`src/rtl/memreg_bank_arbiter.sv`:
```
// memreg_bank_arbiter: two-requester arbiter/sequencer for a bank of memory register bits.
// MEMREG_ARB_RR_EN selects round-robin arbitration; undefined gives fixed priority to requester 0.
module memreg_bank_arbiter #(
  parameter int DEPTH = 8,
  parameter int AW = 3
) (
  input  logic             clk,
  input  logic             reset,
  input  logic             req0,
  input  logic             req1,
  input  logic             wr0,
  input  logic             wr1,
  input  logic [AW-1:0]    addr0,
  input  logic [AW-1:0]    addr1,
  input  logic             din0,
  input  logic             din1,
  output logic             ack0,
  output logic             ack1,
  output logic             rdata,
  output logic             busy,
  output logic [DEPTH-1:0] mem_enter,
  output logic             mem_set,
  output logic             mem_d,
  input  logic [DEPTH-1:0] mem_q
);
  typedef enum logic [1:0] {INIT, IDLE, ACCESS, DONE} state_t;
  state_t r_state, w_next;
  logic r_wr, r_din, r_gnt, r_rdata;
  logic [AW-1:0] r_addr;
  logic [DEPTH-1:0] w_sel;
  logic w_win, w_go;
  assign w_go = r_state == IDLE && (req0 || req1);
`ifdef MEMREG_ARB_RR_EN
  logic r_ptr;
  assign w_win = (req0 && req1) ? r_ptr : !req0;
  always_ff @(posedge clk or posedge reset)
    if (reset) r_ptr <= 1'b0;
    else if (w_go) r_ptr <= !w_win;
`else
  assign w_win = !req0;
`endif
  // out-of-range addresses match no cell, so they neither write nor read
  for (genvar i = 0; i < DEPTH; i++) begin : g_sel
    assign w_sel[i] = r_addr == AW'(i);
  end
  always_comb
    w_next = r_state == INIT ? IDLE :
             r_state == IDLE ? (w_go ? ACCESS : IDLE) :
             r_state == ACCESS ? DONE : IDLE;
  always_ff @(posedge clk or posedge reset)
    if (reset) begin
      r_state <= INIT;
      r_wr <= 1'b0;
      r_din <= 1'b0;
      r_gnt <= 1'b0;
      r_addr <= '0;
      r_rdata <= 1'b0;
    end else begin
      r_state <= w_next;
      if (w_go) begin
        r_gnt <= w_win;
        r_wr <= w_win ? wr1 : wr0;
        r_din <= w_win ? din1 : din0;
        r_addr <= w_win ? addr1 : addr0;
      end
      if (r_state == ACCESS && !r_wr) r_rdata <= |(w_sel & mem_q);
    end
  assign mem_enter = (r_state == ACCESS && r_wr) ? w_sel : '0;
  assign mem_d = r_state == ACCESS && r_wr && r_din;
  assign mem_set = r_state == INIT;
  assign busy = r_state != IDLE;
  assign ack0 = r_state == DONE && !r_gnt;
  assign ack1 = r_state == DONE && r_gnt;
  assign rdata = r_rdata;
endmodule

```
`config.mk`:
```
export PLATFORM = asap7
export DESIGN_NAME = memreg_bank_arbiter
export DESIGN_NICKNAME = d
export VERILOG_FILES = /design/src/rtl/memreg_bank_arbiter.sv
export SDC_FILE = /design/constraint.sdc
export NUM_CORES = 1
export LEC_CHECK = 0
export BUFFER_PORTS_ARGS = -buffer_cell BUFx2_ASAP7_75t_R
export CORE_MARGIN = 1
export CORE_UTILIZATION = 27
export CORNER = WC
export CTS_CLUSTER_SIZE = 24
export DETAILED_ROUTE_END_ITERATION = 12
export GPL_ROUTABILITY_DRIVEN = 0
export PLACE_DENSITY = 0.58
export REMOVE_ABC_BUFFERS = 1
export SETUP_SLACK_MARGIN = 15.0
export SYNTH_ARGS = -nofsm -noshare
export SYNTH_HDL_FRONTEND = slang
export SYNTH_SLANG_ARGS = --single-unit
```
`constraint.sdc`:
```
# times in ps, capacitances in fF
create_clock -name clk -period 535 [get_ports clk]
set_input_delay 26.75 -clock clk [delete_from_list [all_inputs] [get_ports clk]]
set_output_delay 26.75 -clock clk [all_outputs]
set_load 0.5 [all_outputs]
```
Word-level counts from Yosys, hierarchy flattened
Cells that the tools add are included.
{"block": "totals", "out_inout_bits": 14, "word_cells": 39, "input_bits": 22, "register_bits": 9}
{"block": "op_classes", "bitwise": 1, "reduce_logical": 13, "mux": 8, "n_eq_ne": 11}
{"op": "$eq A3 B3 Y1 const B", "n": 4}
{"op": "$and A8 B8 Y8", "n": 1}
{"op": "$mux W2", "n": 4}
{"op": "$mux W8", "n": 1}
{"op": "$reduce_or A8 Y1", "n": 1}
{"op": "$eq A3 B2 Y1 const B", "n": 2}
{"op": "$logic_and A1 B1 Y1", "n": 6}
{"op": "$eq A2 B2 Y1 const B", "n": 2}
{"op": "$eq A3 B1 Y1 const B", "n": 1}
{"op": "$logic_not A1 Y1", "n": 3}
{"op": "$logic_not A3 Y1", "n": 1}
{"op": "$mux W3", "n": 1}
{"op": "$eq A2 B1 Y1 const B", "n": 1}
{"op": "$logic_not A2 Y1", "n": 1}
{"op": "$mux W1", "n": 2}
{"op": "$ne A2 B1 Y1 const B", "n": 1}
{"op": "$logic_or A1 B1 Y1", "n": 1}

Logic depth before layout (Yosys ltp)
Gate-level depths: netlist of the first run.
{"block": "depth", "depth_word": 5, "mapped_depth": 5, "ltp_nobuf": 4}

Worst setup path before layout of the first run
Ideal clock, no wire load.
{"block": "synth_path", "kind": "register to register", "start": "register r_state[0]", "end": "register r_addr[2]", "path_slack_ps": 227.8, "t_arrival_ps": 268.8, "stages_incl_launch_ff": 5, "t_required_ps": 496.7, "path_cell_list": "DFFASRHQNx1 INVx3 OA211x2 OA211x2 AOI21x1"}
{"block": "synth_between", "elab_chain_len": 2}
{"item": "start: declaration", "line_no": "27", "text": "state_t r_state, w_next;"}
{"item": "start signal: assignment", "line_no": "59", "text": "r_state <= w_next;"}
{"item": "$eq A2 B1 Y1", "line_no": "32", "text": "assign w_go = r_state == IDLE && (req0 || req1);"}
{"item": "$logic_and A1 B1 Y1", "line_no": "32"}
{"item": "end signal: assignment", "line_no": "64", "text": "r_addr <= w_win ? addr1 : addr0;"}
{"item": "end: declaration", "line_no": "29", "text": "logic [AW-1:0] r_addr;"}
No other way between the ends.
A chain may end at the register's enable or synchronous reset.

Worst setup path after layout of the first run
{"block": "layout_path", "start": "register r_state[0]", "end": "output mem_enter[4]"}
{"block": "layout_between", "elab_chain_len": 3}
{"item": "$eq A2 B2 Y1", "line_no": "68", "text": "assign mem_enter = (r_state == ACCESS && r_wr) ? w_sel : '0;"}
{"item": "$logic_and A1 B1 Y1", "line_no": "68"}
{"item": "$mux W8", "line_no": "68"}
{"item": "end: declaration", "line_no": "21", "text": "output logic [DEPTH-1:0] mem_enter,"}
No other way between the ends.

==> reports/qor.txt, run 1 <==
CTS root buf: BUFx2
H-tree depth: 1
Post-Syn Area: 9.75 sq um
Worst Tran Pin Value: 135 ps
Design internal power: 66.3 uW
M3 usage: 8.09%
Switch share: 38.2%
Ant diodes: 0
Combinational share of power: 46.1%
CTS tree: built
Io pins: 36
Worst-path clk slew: 31 ps
Gates resized, CTS repair: 0
Min Tclk post-route: 392 ps
First-pass iteration count of the detailed router: 2
Share of the synthesized area in the top cell type: 35.0%
CP Max Fanout: 5
RSZ-0062 raised after global routing: false
Placeable Area: 33.7 sq um
P_leak: 144 nW
Flop and latch count out of synthesis: 9
Num rows: 21
Global Route M2 Usage: 6.72%
DRT iter0 DRCs: 8
Via count: 826
DIE AREA: 64.2 sq um
Pin count of the biggest net entering global routing: 13
Die Span Y: 8.01 microns
Nets: 149
Synthesized instance count: 81
Dominant cell type by area after synthesis: DFFASRHQNx1
GRT M4 Usage: 1.89%
Synthesis-to-finish area growth: 43.6%
Ys Warns: 1
Cts bufs inserted: 3
Post-route clock period utilization: 73.3%
DR DRC count: 0
Flop pwr share: 38.8%
Max IR drop VDD: 1.68 mV
Filler Cells Inserted: 191
Global-route wire length before repair: 339 microns
Final setup viols: 0
Wirelength per Cell: 1.18 microns
Rel. slew slack: 57.9%
Vias in the first global route: 880
Ys flop type: DFFASRHQNx1
Synth top cells by count: INVx1, AND2x2, AND3x1, DFFASRHQNx1, NAND2x1
Fmax: 2550 MHz
Outcome: finished, final reports clean
P_sw: 41.2 uW
Max-Cap Viols: 0
Drt total wl: 198 microns
Post-DP HPWL: 175 microns
Share of cells above drive strength 1: 47.6%
Most frequent cell after synthesis: INVx1
Final Hold Fails: 0
Seq/Total Area, Yosys: 35.0%
PortBufs: 35
Vias per cell: 4.92
Req. time, crit path: 508 ps
Inst Count DP: 163
CTS max path bufs: 2
Share of power burned in the clock network: 15.1%
Hold Path Class: in2reg
Arrival time at the worst endpoint: 366 ps
Most Crowded Layer GR: M3
Starting Density: 29.0%
Non-Filler Instances: 168
GRT Total Usage: 4.03%
Clock skew: 4.97 ps
Slew Viols, Final: 0
Ranking of synthesized cells by area: DFFASRHQNx1, AND2x2, AND3x1, OA211x2, NAND2x1
CP Launch Type: flop
Clk sinks: 9
Syn Area/Cell: 0.120 sq um
Pwr dens: 7680 nW/um^2
Library cells used by synthesis: 20
Final core utilization: 41.6%
Ys async rst share: 100%
CP Class: reg2out
Setup crit end kind: primary output
Die span in x: 8.01 microns
Gr ovfl total: 0
Final setup TNS: 0 ps
Later-pin clock latency in the skew report: 58 ps
Antenna viol nets, final: 0
-- cells by family after synthesis --
family	Yosys count	synth area share [%]
AO/OA/AOI/OAI	19	23.5
AND/OR/NAND/NOR	33	29.6
flip-flops	9	35.0
other	1	0.448
buffers and inverters	19	11.5
-- what timing repair did --
action	4_1_cts	5_1_grt
setup buffers	0	0
endpoints found under the hold margin	9	0
hold buffers	1	0
-- metrics by stage --
stage               power, mW  setup WS (ps)  cell area (sq um)  hold slack [ps]
floorplan              0.0790            213               9.74             19.4
global placement       0.0917            205               13.5             62.4
detailed placement     0.0925            196               13.5             63.5
CTS                     0.109            140               14.0             5.59
global route            0.113            127               14.0             6.96
finish                  0.108            143               14.0             6.80
-- cell type report --
type / count / area [sq um] / share of cell area [%]
well taps: 42 / 1.22 / 8.74
inverters: 16 / 0.758 / 5.41
flip-flops and latches: 9 / 3.41 / 24.3
clock buffers: 4 / 0.423 / 3.02
tie cells: 9 / 0.394 / 2.81
repair buffers: 36 / 2.62 / 18.7
multi-input cells: 52 / 5.18 / 36.9
-- layout by cell type (no fill, tap or decap), drive strengths merged, types with 3 or more instances in the layout --
cell,synthesis,routed
AO21,3,3
AND3,9,9
AND2,9,9
AOI21,5,5
NOR2,5,5
TIEHI,1,9
DFFASRHQN,9,9
BUF,3,40
OR3,3,3
INV,16,16
NAND2,7,7
OA211,6,6
-- per-layer routing --
layer / up-vias / wire length, microns
M1: 345 / -
M2: 406 / 63
M3: 47 / 95
M4: 28 / 14
M5: 0 / 24
M6: 0 / 0
M7: - / 0
-- sequential cells by signal, summed over array words and instances (netlist names) --
name     flops
r_addr       3
r_din        1
r_gnt        1
r_state      2
r_wr         1
rdata        1
-- critical path: stages (launching register included) --
cell and delay (ps):
DFFASRHQNx1 111, INVx3 25, OR3x1 64, NOR2x1 36, AND3x1 43, BUFx2 28
-- path summary, 6_finish.rpt --
kind | from | to | slack [ps] | cells past startpoint
worst max-delay path | r_state[0]$_DFF_PP0_ | mem_enter[4] | 143 | 5
worst min-delay path | req1 | r_gnt$_DFFE_PP0P_ | 7 | 3
worst max register to register | r_addr[0]$_DFFE_PP0P_ | rdata$_DFFE_PP0P_ | 191 | 4
worst min register to register | r_din$_DFFE_PP0P_ | r_din$_DFFE_PP0P_ | 86 | 1
max in group asynchronous | reset | rdata$_DFFE_PP0P_ | 486 | 3
min in group asynchronous | reset | r_wr$_DFFE_PP0P_ | 16 | 3
-- power by group through the flow --
stage	registers (mW)	logic, mW	clock network [mW]
after global placement	0.0421	0.0496	0
after global routing	0.0432	0.0529	0.0171
final	0.0418	0.0496	0.0163
after detailed placement	0.0425	0.0500	0
after CTS	0.0421	0.0502	0.0165
after floorplan	0.0406	0.0384	0
No activity file was read; power rests on OpenSTA's default activity.
==> run 2: changes to the inputs <==
--- a/config.mk
+++ b/config.mk
@@ -5,6 +5,7 @@
 export SDC_FILE = /design/constraint.sdc
 export NUM_CORES = 1
 export LEC_CHECK = 0
+export ABC_AREA = 1
 export BUFFER_PORTS_ARGS = -buffer_cell BUFx2_ASAP7_75t_R
 export CORE_MARGIN = 1
 export CORE_UTILIZATION = 27
@@ -12,7 +13,7 @@
 export CTS_CLUSTER_SIZE = 24
 export DETAILED_ROUTE_END_ITERATION = 12
 export GPL_ROUTABILITY_DRIVEN = 0
-export PLACE_DENSITY = 0.58
+export PLACE_DENSITY = 0.59
 export REMOVE_ABC_BUFFERS = 1
 export SETUP_SLACK_MARGIN = 15.0
 export SYNTH_ARGS = -nofsm -noshare
==> constraint.sdc (replaced) <==
# times in ps, capacitances in fF
create_clock -name clk -period 345 [get_ports clk]
set_input_delay 17.25 -clock clk [delete_from_list [all_inputs] [get_ports clk]]
set_output_delay 17.25 -clock clk [all_outputs]
set_load 0.5 [all_outputs]
==> run 2 against run 1 <==
Against the previous run:
- clock skew decreased by 0.44 ps
- setup slack got worse by 120 ps
- power increased by 58%
- core utilization increased by 0.40 points
- clock power increased by 5%
- non-clock buffer count increased by 6
- hold slack got worse by 5.2 ps
- critical path type unchanged
- wire length increased by 11%
- final area increased by 7.7%
==> reports/qor.txt, run 2 <==
DP Area: 14.2 sq um (+5.3%)
Max IR drop VDD: 2.22 mV (+32%)
Pre-CTS WS: 26.3 ps (-170 ps)
Synthesis-to-finish area growth: 50.0%
CTS max path bufs: 2 (unchanged)
Starting Density: 28.0% (-0.96 points)
CTS tree: built
Min Tclk post-route: 324 ps
Most frequent cells in the layout: BUFx2, AND2x2, AND3x1
Post-DP HPWL: 191 microns (+8.9%)
Antenna viol nets, final: 0 (unchanged)
Later-pin clock latency in the skew report: 57 ps (about the same)
Pwr Total: 171 uW (+58%)
RSZ-0062 raised after global routing: true
Wirelength per Cell: 1.22 microns (+3.8%)
R2R setup slack: 31 ps (-160 ps)
Flop and latch count out of synthesis: 9 (unchanged)
Pin count of the biggest net entering global routing: 10 (-3)
DIE AREA: 65.7 sq um (+2.4%)
Ys Warns: 1 (unchanged)
Share of the synthesized area in the top cell type: 33.9% (-1.1 points)
Synthesized instance count: 83 (+2.5%)
First-pass iteration count of the detailed router: 2 (unchanged)
Clock skew: 4.53 ps (-0.440 ps)
Ranking of synthesized cells by area: DFFASRHQNx1, AND2x2, AND3x1, AO21x1, NAND3x1
Setup crit end kind: primary output
DR DRC count: 0 (unchanged)
CP Class: reg2out
Vias in the first global route: 844 (-4.1%)
Final core utilization: 42.0% (+0.40 points)
Most common cell after layout, fill and taps aside: BUFx2
Hold Path Class: in2reg
P_leak: 164 nW (+14%)
H-tree depth: 1 (unchanged)
Final WS setup: 20.6 ps (-122 ps)
GRT Total Usage: 4.39% (+0.36 points)
Final setup viols: 0 (unchanged)
Final Hold Fails: 0 (unchanged)
Global-route wire length before repair: 365 microns (+7.7%)
Worst R2R Start: r_state[0]$_DFF_PP0_
Design Area, Final: 15.1 sq um (+7.7%)
Ys flop type: DFFASRHQNx1
Post-Syn Area: 10.1 sq um (+3.1%)
Share of cells above drive strength 1: 53.3% (+5.7 points)
Req. time, crit path: 328 ps (-180 ps)
Clk sinks: 9 (unchanged)
Gr ovfl total: 0 (unchanged)
CP Launch Type: flop
Most frequent cell after synthesis: AND2x2
Die Span Y: 8.10 microns (+1.2%)
Dominant cell type by area after synthesis: DFFASRHQNx1
Largest reg by FF count: r_addr
Post-route clock period utilization: 94.0%
Ys async rst share: 100% (unchanged)
Slew Viols, Final: 0 (unchanged)
Number of flip-flops in the largest register: 3 (unchanged)
Final setup TNS: 0 ps (unchanged)
Num rows: 22 (+4.8%)
CTS root buf: BUFx2
Rel. slew slack: 63.6% (+5.8 points)
Vias per cell: 4.73 (-3.9%)
R2R depth: 7 (+3)
Critical R2R Capture: r_din$_DFFE_PP0P_
Worst-path clk slew: 27 ps (-3 ps)
Via count: 846 (+2.4%)
Worst Setup EP: mem_enter[3]
Seq/Total Area, Yosys: 33.9% (-1.1 points)
Max-Cap Viols: 0 (unchanged)
Arrival time at the worst endpoint: 307 ps (-58 ps)
Worst Tran Pin Value: 116 ps (-18.5 ps)
Placeable Area: 35.9 sq um (+6.7%)
Nets: 158 (+6.0%)
Cts bufs inserted: 3 (unchanged)
Top Registers: r_addr (3), r_state (2)
PortBufs: 35 (unchanged)
Fmax: 3080 MHz
DRT iter0 DRCs: 10 (+2)
Outcome: finished, final reports clean
CP Max Fanout: 7 (+2)
Library cells used by synthesis: 21 (+5.0%)
Die span in x: 8.10 microns (+1.2%)
Pwr dens: 11300 nW/um^2 (+47%)
Synth top cells by count: AND2x2, AND3x1, INVx1
Drt total wl: 219 microns (+11%)
Ant diodes: 0 (unchanged)
Critical Path Start: r_addr[2]$_DFFE_PP0P_
Syn Area/Cell: 0.121 sq um (+0.65%)
Io pins: 36 (unchanged)
[run 2: cell types whose count changed in the layout (fill, tap and decap cells not counted), moves of 3 or more]
cell,previous run,this run
OR3x1,3,0
AND2x2,9,12
AOI21x1,5,1
INVx1,13,8
BUFx3,0,7
NAND3x1,0,4
AO21x2,0,6
AO21x1,3,7
NAND2x1,7,3
OA211x2,6,0
[run 2: worst min path at each step]
stage	endpoint	start	slack (ps)	depth (start not counted)
CTS	rdata$_DFFE_PP0P_	mem_q[3]	4	3
detailed placement	rdata$_DFFE_PP0P_	reset	52	2
floorplan	r_addr[0]$_DFFE_PP0P_	reset	19	1
global placement	rdata$_DFFE_PP0P_	reset	52	2
global route	rdata$_DFFE_PP0P_	mem_q[3]	3	3
finish	rdata$_DFFE_PP0P_	mem_q[3]	2	3
[run 2: cell type report]
class                           instances  area, sq um
Timing Repair Buffer                   42         3.16
Sequential cell                         9         3.41
Tie cell                                9        0.394
Tap cell                               44         1.28
Multi-Input combinational cell         57         5.79
Inverter                               14        0.758
Fill cell                             211         20.8
Clock buffer                            4        0.292
[run 2: what timing repair did]
action,CTS,global route
hold buffers,1,0
setup buffers,2,1
hold endpoints to repair,9,0
gates resized for setup,6,6
pin swaps,0,1
setup endpoints to repair,9,15
[run 2: per-stage QoR]
stage                     hold WS [ps]  cells
after floorplan                   18.8     89
after global placement            51.5    171
after detailed placement          52.3    171
after CTS                         3.51    178
after global routing              2.94    179
final                             1.60    179
[run 2: kinds of logic (layout without fill, tap and decap cells)]
kind of cell / count (synthesis) / in the layout / share of synthesized area (%)
buffers and inverters: 16 / 60 / 9.42
and+or+nand+nor: 41 / 41 / 40.1
other: 1 / 9 / 0.435
DFF: 9 / 9 / 33.9
AOI/OAI and AO/OA: 16 / 16 / 16.1
[run 2: power by group]
group | switching (mW) | internal [mW] | leakage [nW]
Combinational | 0.0535 | 0.0503 | 139
Sequential | 0.00780 | 0.0416 | 21.5
Clock | 0.00804 | 0.00910 | 3.77
[run 2: routing by layer]
layer | GRT usage, % | routed length, microns | vias to the layer above
M4 | 2.12 | 23 | 12
M1 | - | - | 363
M2 | 9.36 | 89 | 418
M6 | 0 | 0 | 0
M7 | 0 | 0 | -
M5 | 2.88 | 13 | 0
M3 | 7.53 | 93 | 53
[run 2: worst max-delay path, stage by stage (launching register included)]
cell	delay, ps
DFFASRHQNx1	94
BUFx2	53
AND3x1	48
AND2x2	31
BUFx2	25
==> run 3: changes to the inputs <==
--- a/config.mk
+++ b/config.mk
@@ -13,7 +13,7 @@
 export CTS_CLUSTER_SIZE = 24
 export DETAILED_ROUTE_END_ITERATION = 12
 export GPL_ROUTABILITY_DRIVEN = 0
-export PLACE_DENSITY = 0.59
+export PLACE_DENSITY = 0.58
 export REMOVE_ABC_BUFFERS = 1
 export SETUP_SLACK_MARGIN = 15.0
 export SYNTH_ARGS = -nofsm -noshare
==> constraint.sdc (replaced) <==
# times in ps, capacitances in fF
create_clock -name clk -period 410 [get_ports clk]
set_input_delay 20.5 -clock clk [delete_from_list [all_inputs] [get_ports clk]]
set_output_delay 20.5 -clock clk [all_outputs]
set_load 0.5 [all_outputs]
==> run 3 against run 2 <==
Against the previous run:
- global-route usage fell by 0.20 points
- sequential share of layout area rose by 0.86 points
- wire length did not move
- clock power fell by 16%
- count of clock-buffer cells in the layout did not move
- setup slack improved by 18 ps
- die area did not move
- sequential cell count did not move
- critical path depth did not move
- critical path type unchanged
- critical endpoint is now mem_enter[7]
- largest power group unchanged
- highest routed layer unchanged
==> reports/qor.txt, run 3 (synthesis gave the netlist of run 2 again) <==
First-pass iteration count of the detailed router: 2 (unchanged)
Die Span Y: 8.10 microns (unchanged)
CTS max path bufs: 2 (unchanged)
Io pins: 36 (unchanged)
Top Registers: r_addr (3), r_state (2)
Global-route wire length before repair: 366 microns (+0.27%)
Most common cell after layout, fill and taps aside: BUFx2
Crit-path cells: INVx1 -> AND3x2 -> AND4x1 -> BUFx2
M3 usage: 8.01% (+0.48 points)
Antenna viol nets, final: 0 (unchanged)
Later-pin clock latency in the skew report: 56 ps (about the same)
Slew Viols, Final: 0 (unchanged)
Rel. slew slack: 64.0% (+0.37 points)
CTS tree: built
Final WS setup: 38.9 ps (+18.3 ps)
Pwr dens: 9410 nW/um^2 (-17%)
Multi-input gate area: 5.67 sq um (-2.0%)
CTS root buf: BUFx2
Filler Cells Inserted: 207 (-1.9%)
Synthesis-to-finish area growth: 44.5%
Inst Count DP: 169 (-1.2%)
Post-DP HPWL: 195 microns (+2.0%)
Clk sinks: 9 (unchanged)
Final Hold Fails: 0 (unchanged)
Seq. cell area: 3.41 sq um (unchanged)
Req. time, crit path: 390 ps (+62 ps)
Drt total wl: 219 microns (unchanged)
CP Max Fanout: 8 (+1)
Hold Path Class: in2reg
Fmax: 2690 MHz
Nets: 154 (-2.5%)
Setup crit end kind: primary output
Pin count of the biggest net entering global routing: 10 (unchanged)
Max-Cap Viols: 0 (unchanged)
Wirelength per Cell: 1.25 microns (+2.3%)
CP Class: reg2out
GRT M4 Usage: 1.12% (-1.0 points)
Ant diodes: 0 (unchanged)
Gr ovfl total: 0 (unchanged)
Max IR drop VDD: 2.22 mV (about the same)
Largest stage delay, worst path: 102 ps (+8 ps)
Most Crowded Layer GR: M2
Min Tclk post-route: 371 ps
DP Area: 14.1 sq um (-1.0%)
GRT Total Usage: 4.19% (-0.20 points)
Post-route clock period utilization: 90.5%
Design Area, Final: 14.5 sq um (-3.7%)
P_leak: 150 nW (-9.0%)
Placeable Area: 35.9 sq um (unchanged)
Arrival time at the worst endpoint: 351 ps (+43 ps)
Cts bufs inserted: 3 (unchanged)
Pre-CTS WS: 64.7 ps (+38.4 ps)
Final setup TNS: 0 ps (unchanged)
Worst R2R Start: r_state[1]$_DFF_PP0_
Outcome: finished, final reports clean
Critical Path Start: r_state[1]$_DFF_PP0_
Slowest CP cell: DFFASRHQNx1
Clock skew: 4.54 ps (+0.00184 ps)
CP Launch Type: flop
RSZ-0062 raised after global routing: false
Worst-path clk slew: 28 ps (about the same)
DIE AREA: 65.7 sq um (unchanged)
Via count: 834 (-1.4%)
Die span in x: 8.10 microns (unchanged)
Final setup viols: 0 (unchanged)
Number of flip-flops in the largest register: 3 (unchanged)
Kind of cell adding the most delay to the critical path: simple AND/OR/NAND/NOR gates
Vias in the first global route: 873 (+3.4%)
Non-Filler Instances: 175 (-2.2%)
DR DRC count: 0 (unchanged)
H-tree depth: 1 (unchanged)
Vias per cell: 4.77 (+0.83%)
Share of cells above drive strength 1: 48.9% (-4.5 points)
Most frequent cells in the layout: BUFx2, AND2x2, INVx1
PortBufs: 35 (unchanged)
Worst Tran Pin Value: 115 ps (-1.18 ps)
Buf+Inv Stages, Crit Path: 2 (unchanged)
Global Route M2 Usage: 9.36% (unchanged)
Num rows: 22 (unchanged)
Hold wc startpoint: mem_q[3]
Largest reg by FF count: r_addr
Starting Density: 28.0% (unchanged)
DRT iter0 DRCs: 10 (unchanged)
-- run 3: cell count changes in the layout (fill, tap and decap cells not counted) --
cell	delta
BUFx2	+3
AO21x1	+1
AND3x2	+1
AND3x4	-1
BUFx3	-7
INVx2	-3
AO21x2	-1
INVx1	+3
-- run 3: power by group --
part	internal, mW	total, mW	switching, mW
clock	0.00766	0.0143	0.00665
combinational	0.0370	0.0795	0.0423
sequential	0.0350	0.0430	0.00792
total	0.0797	0.137	0.0569
-- run 3: worst min-delay path, stage by stage --
cell and delay, ps:
BUFx2 24, AOI211x1 25, AOI21x1 18
-- run 3: path summary, 6_finish.rpt --
kind | to | slack (ps) | depth (start not counted)
max in group asynchronous | r_addr[2]$_DFFE_PP0P_ | 366 | 3
min in group asynchronous | r_gnt$_DFFE_PP0P_ | 12 | 3
min reg2reg | rdata$_DFFE_PP0P_ | 104 | 3
min | rdata$_DFFE_PP0P_ | 7 | 3
max | mem_enter[7] | 39 | 4
max reg2reg | r_addr[0]$_DFFE_PP0P_ | 71 | 5
-- run 3: routing by layer --
layer / up-vias / part of all wire (%) / wire length (microns)
M1: 355 / - / -
M2: 419 / 42 / 93
M3: 49 / 43 / 95
M4: 11 / 8.7 / 19
M5: 0 / 5.0 / 11
M6: 0 / 0 / 0
M7: - / 0 / 0
-- run 3: timing repair --
item                                   4_1_cts  5_1_grt
hold buffers                                 1        0
setup buffers                                0        1
endpoints found under the hold margin        9        0
setup endpoints to repair                    9        6
gates resized for setup                      1        0
-- run 3: layout make-up --
class / count / share of cell area, %
timing repair buffer: 38 / 19.1
inverter: 14 / 4.91
clock buffer: 4 / 2.01
tie: 9 / 2.71
sequential: 9 / 23.5
multi-input combinational: 57 / 39.0
tap: 44 / 8.83
-- run 3: stage by stage --
stage               hold WS (ps)  power, mW  utilization, %
finish                      6.83      0.137            40.5
global route                12.4      0.143            40.5
CTS                         9.36      0.137            40.3
detailed placement          55.4      0.122            39.2
global placement            54.9      0.121            39.2
floorplan                   22.0      0.104               -
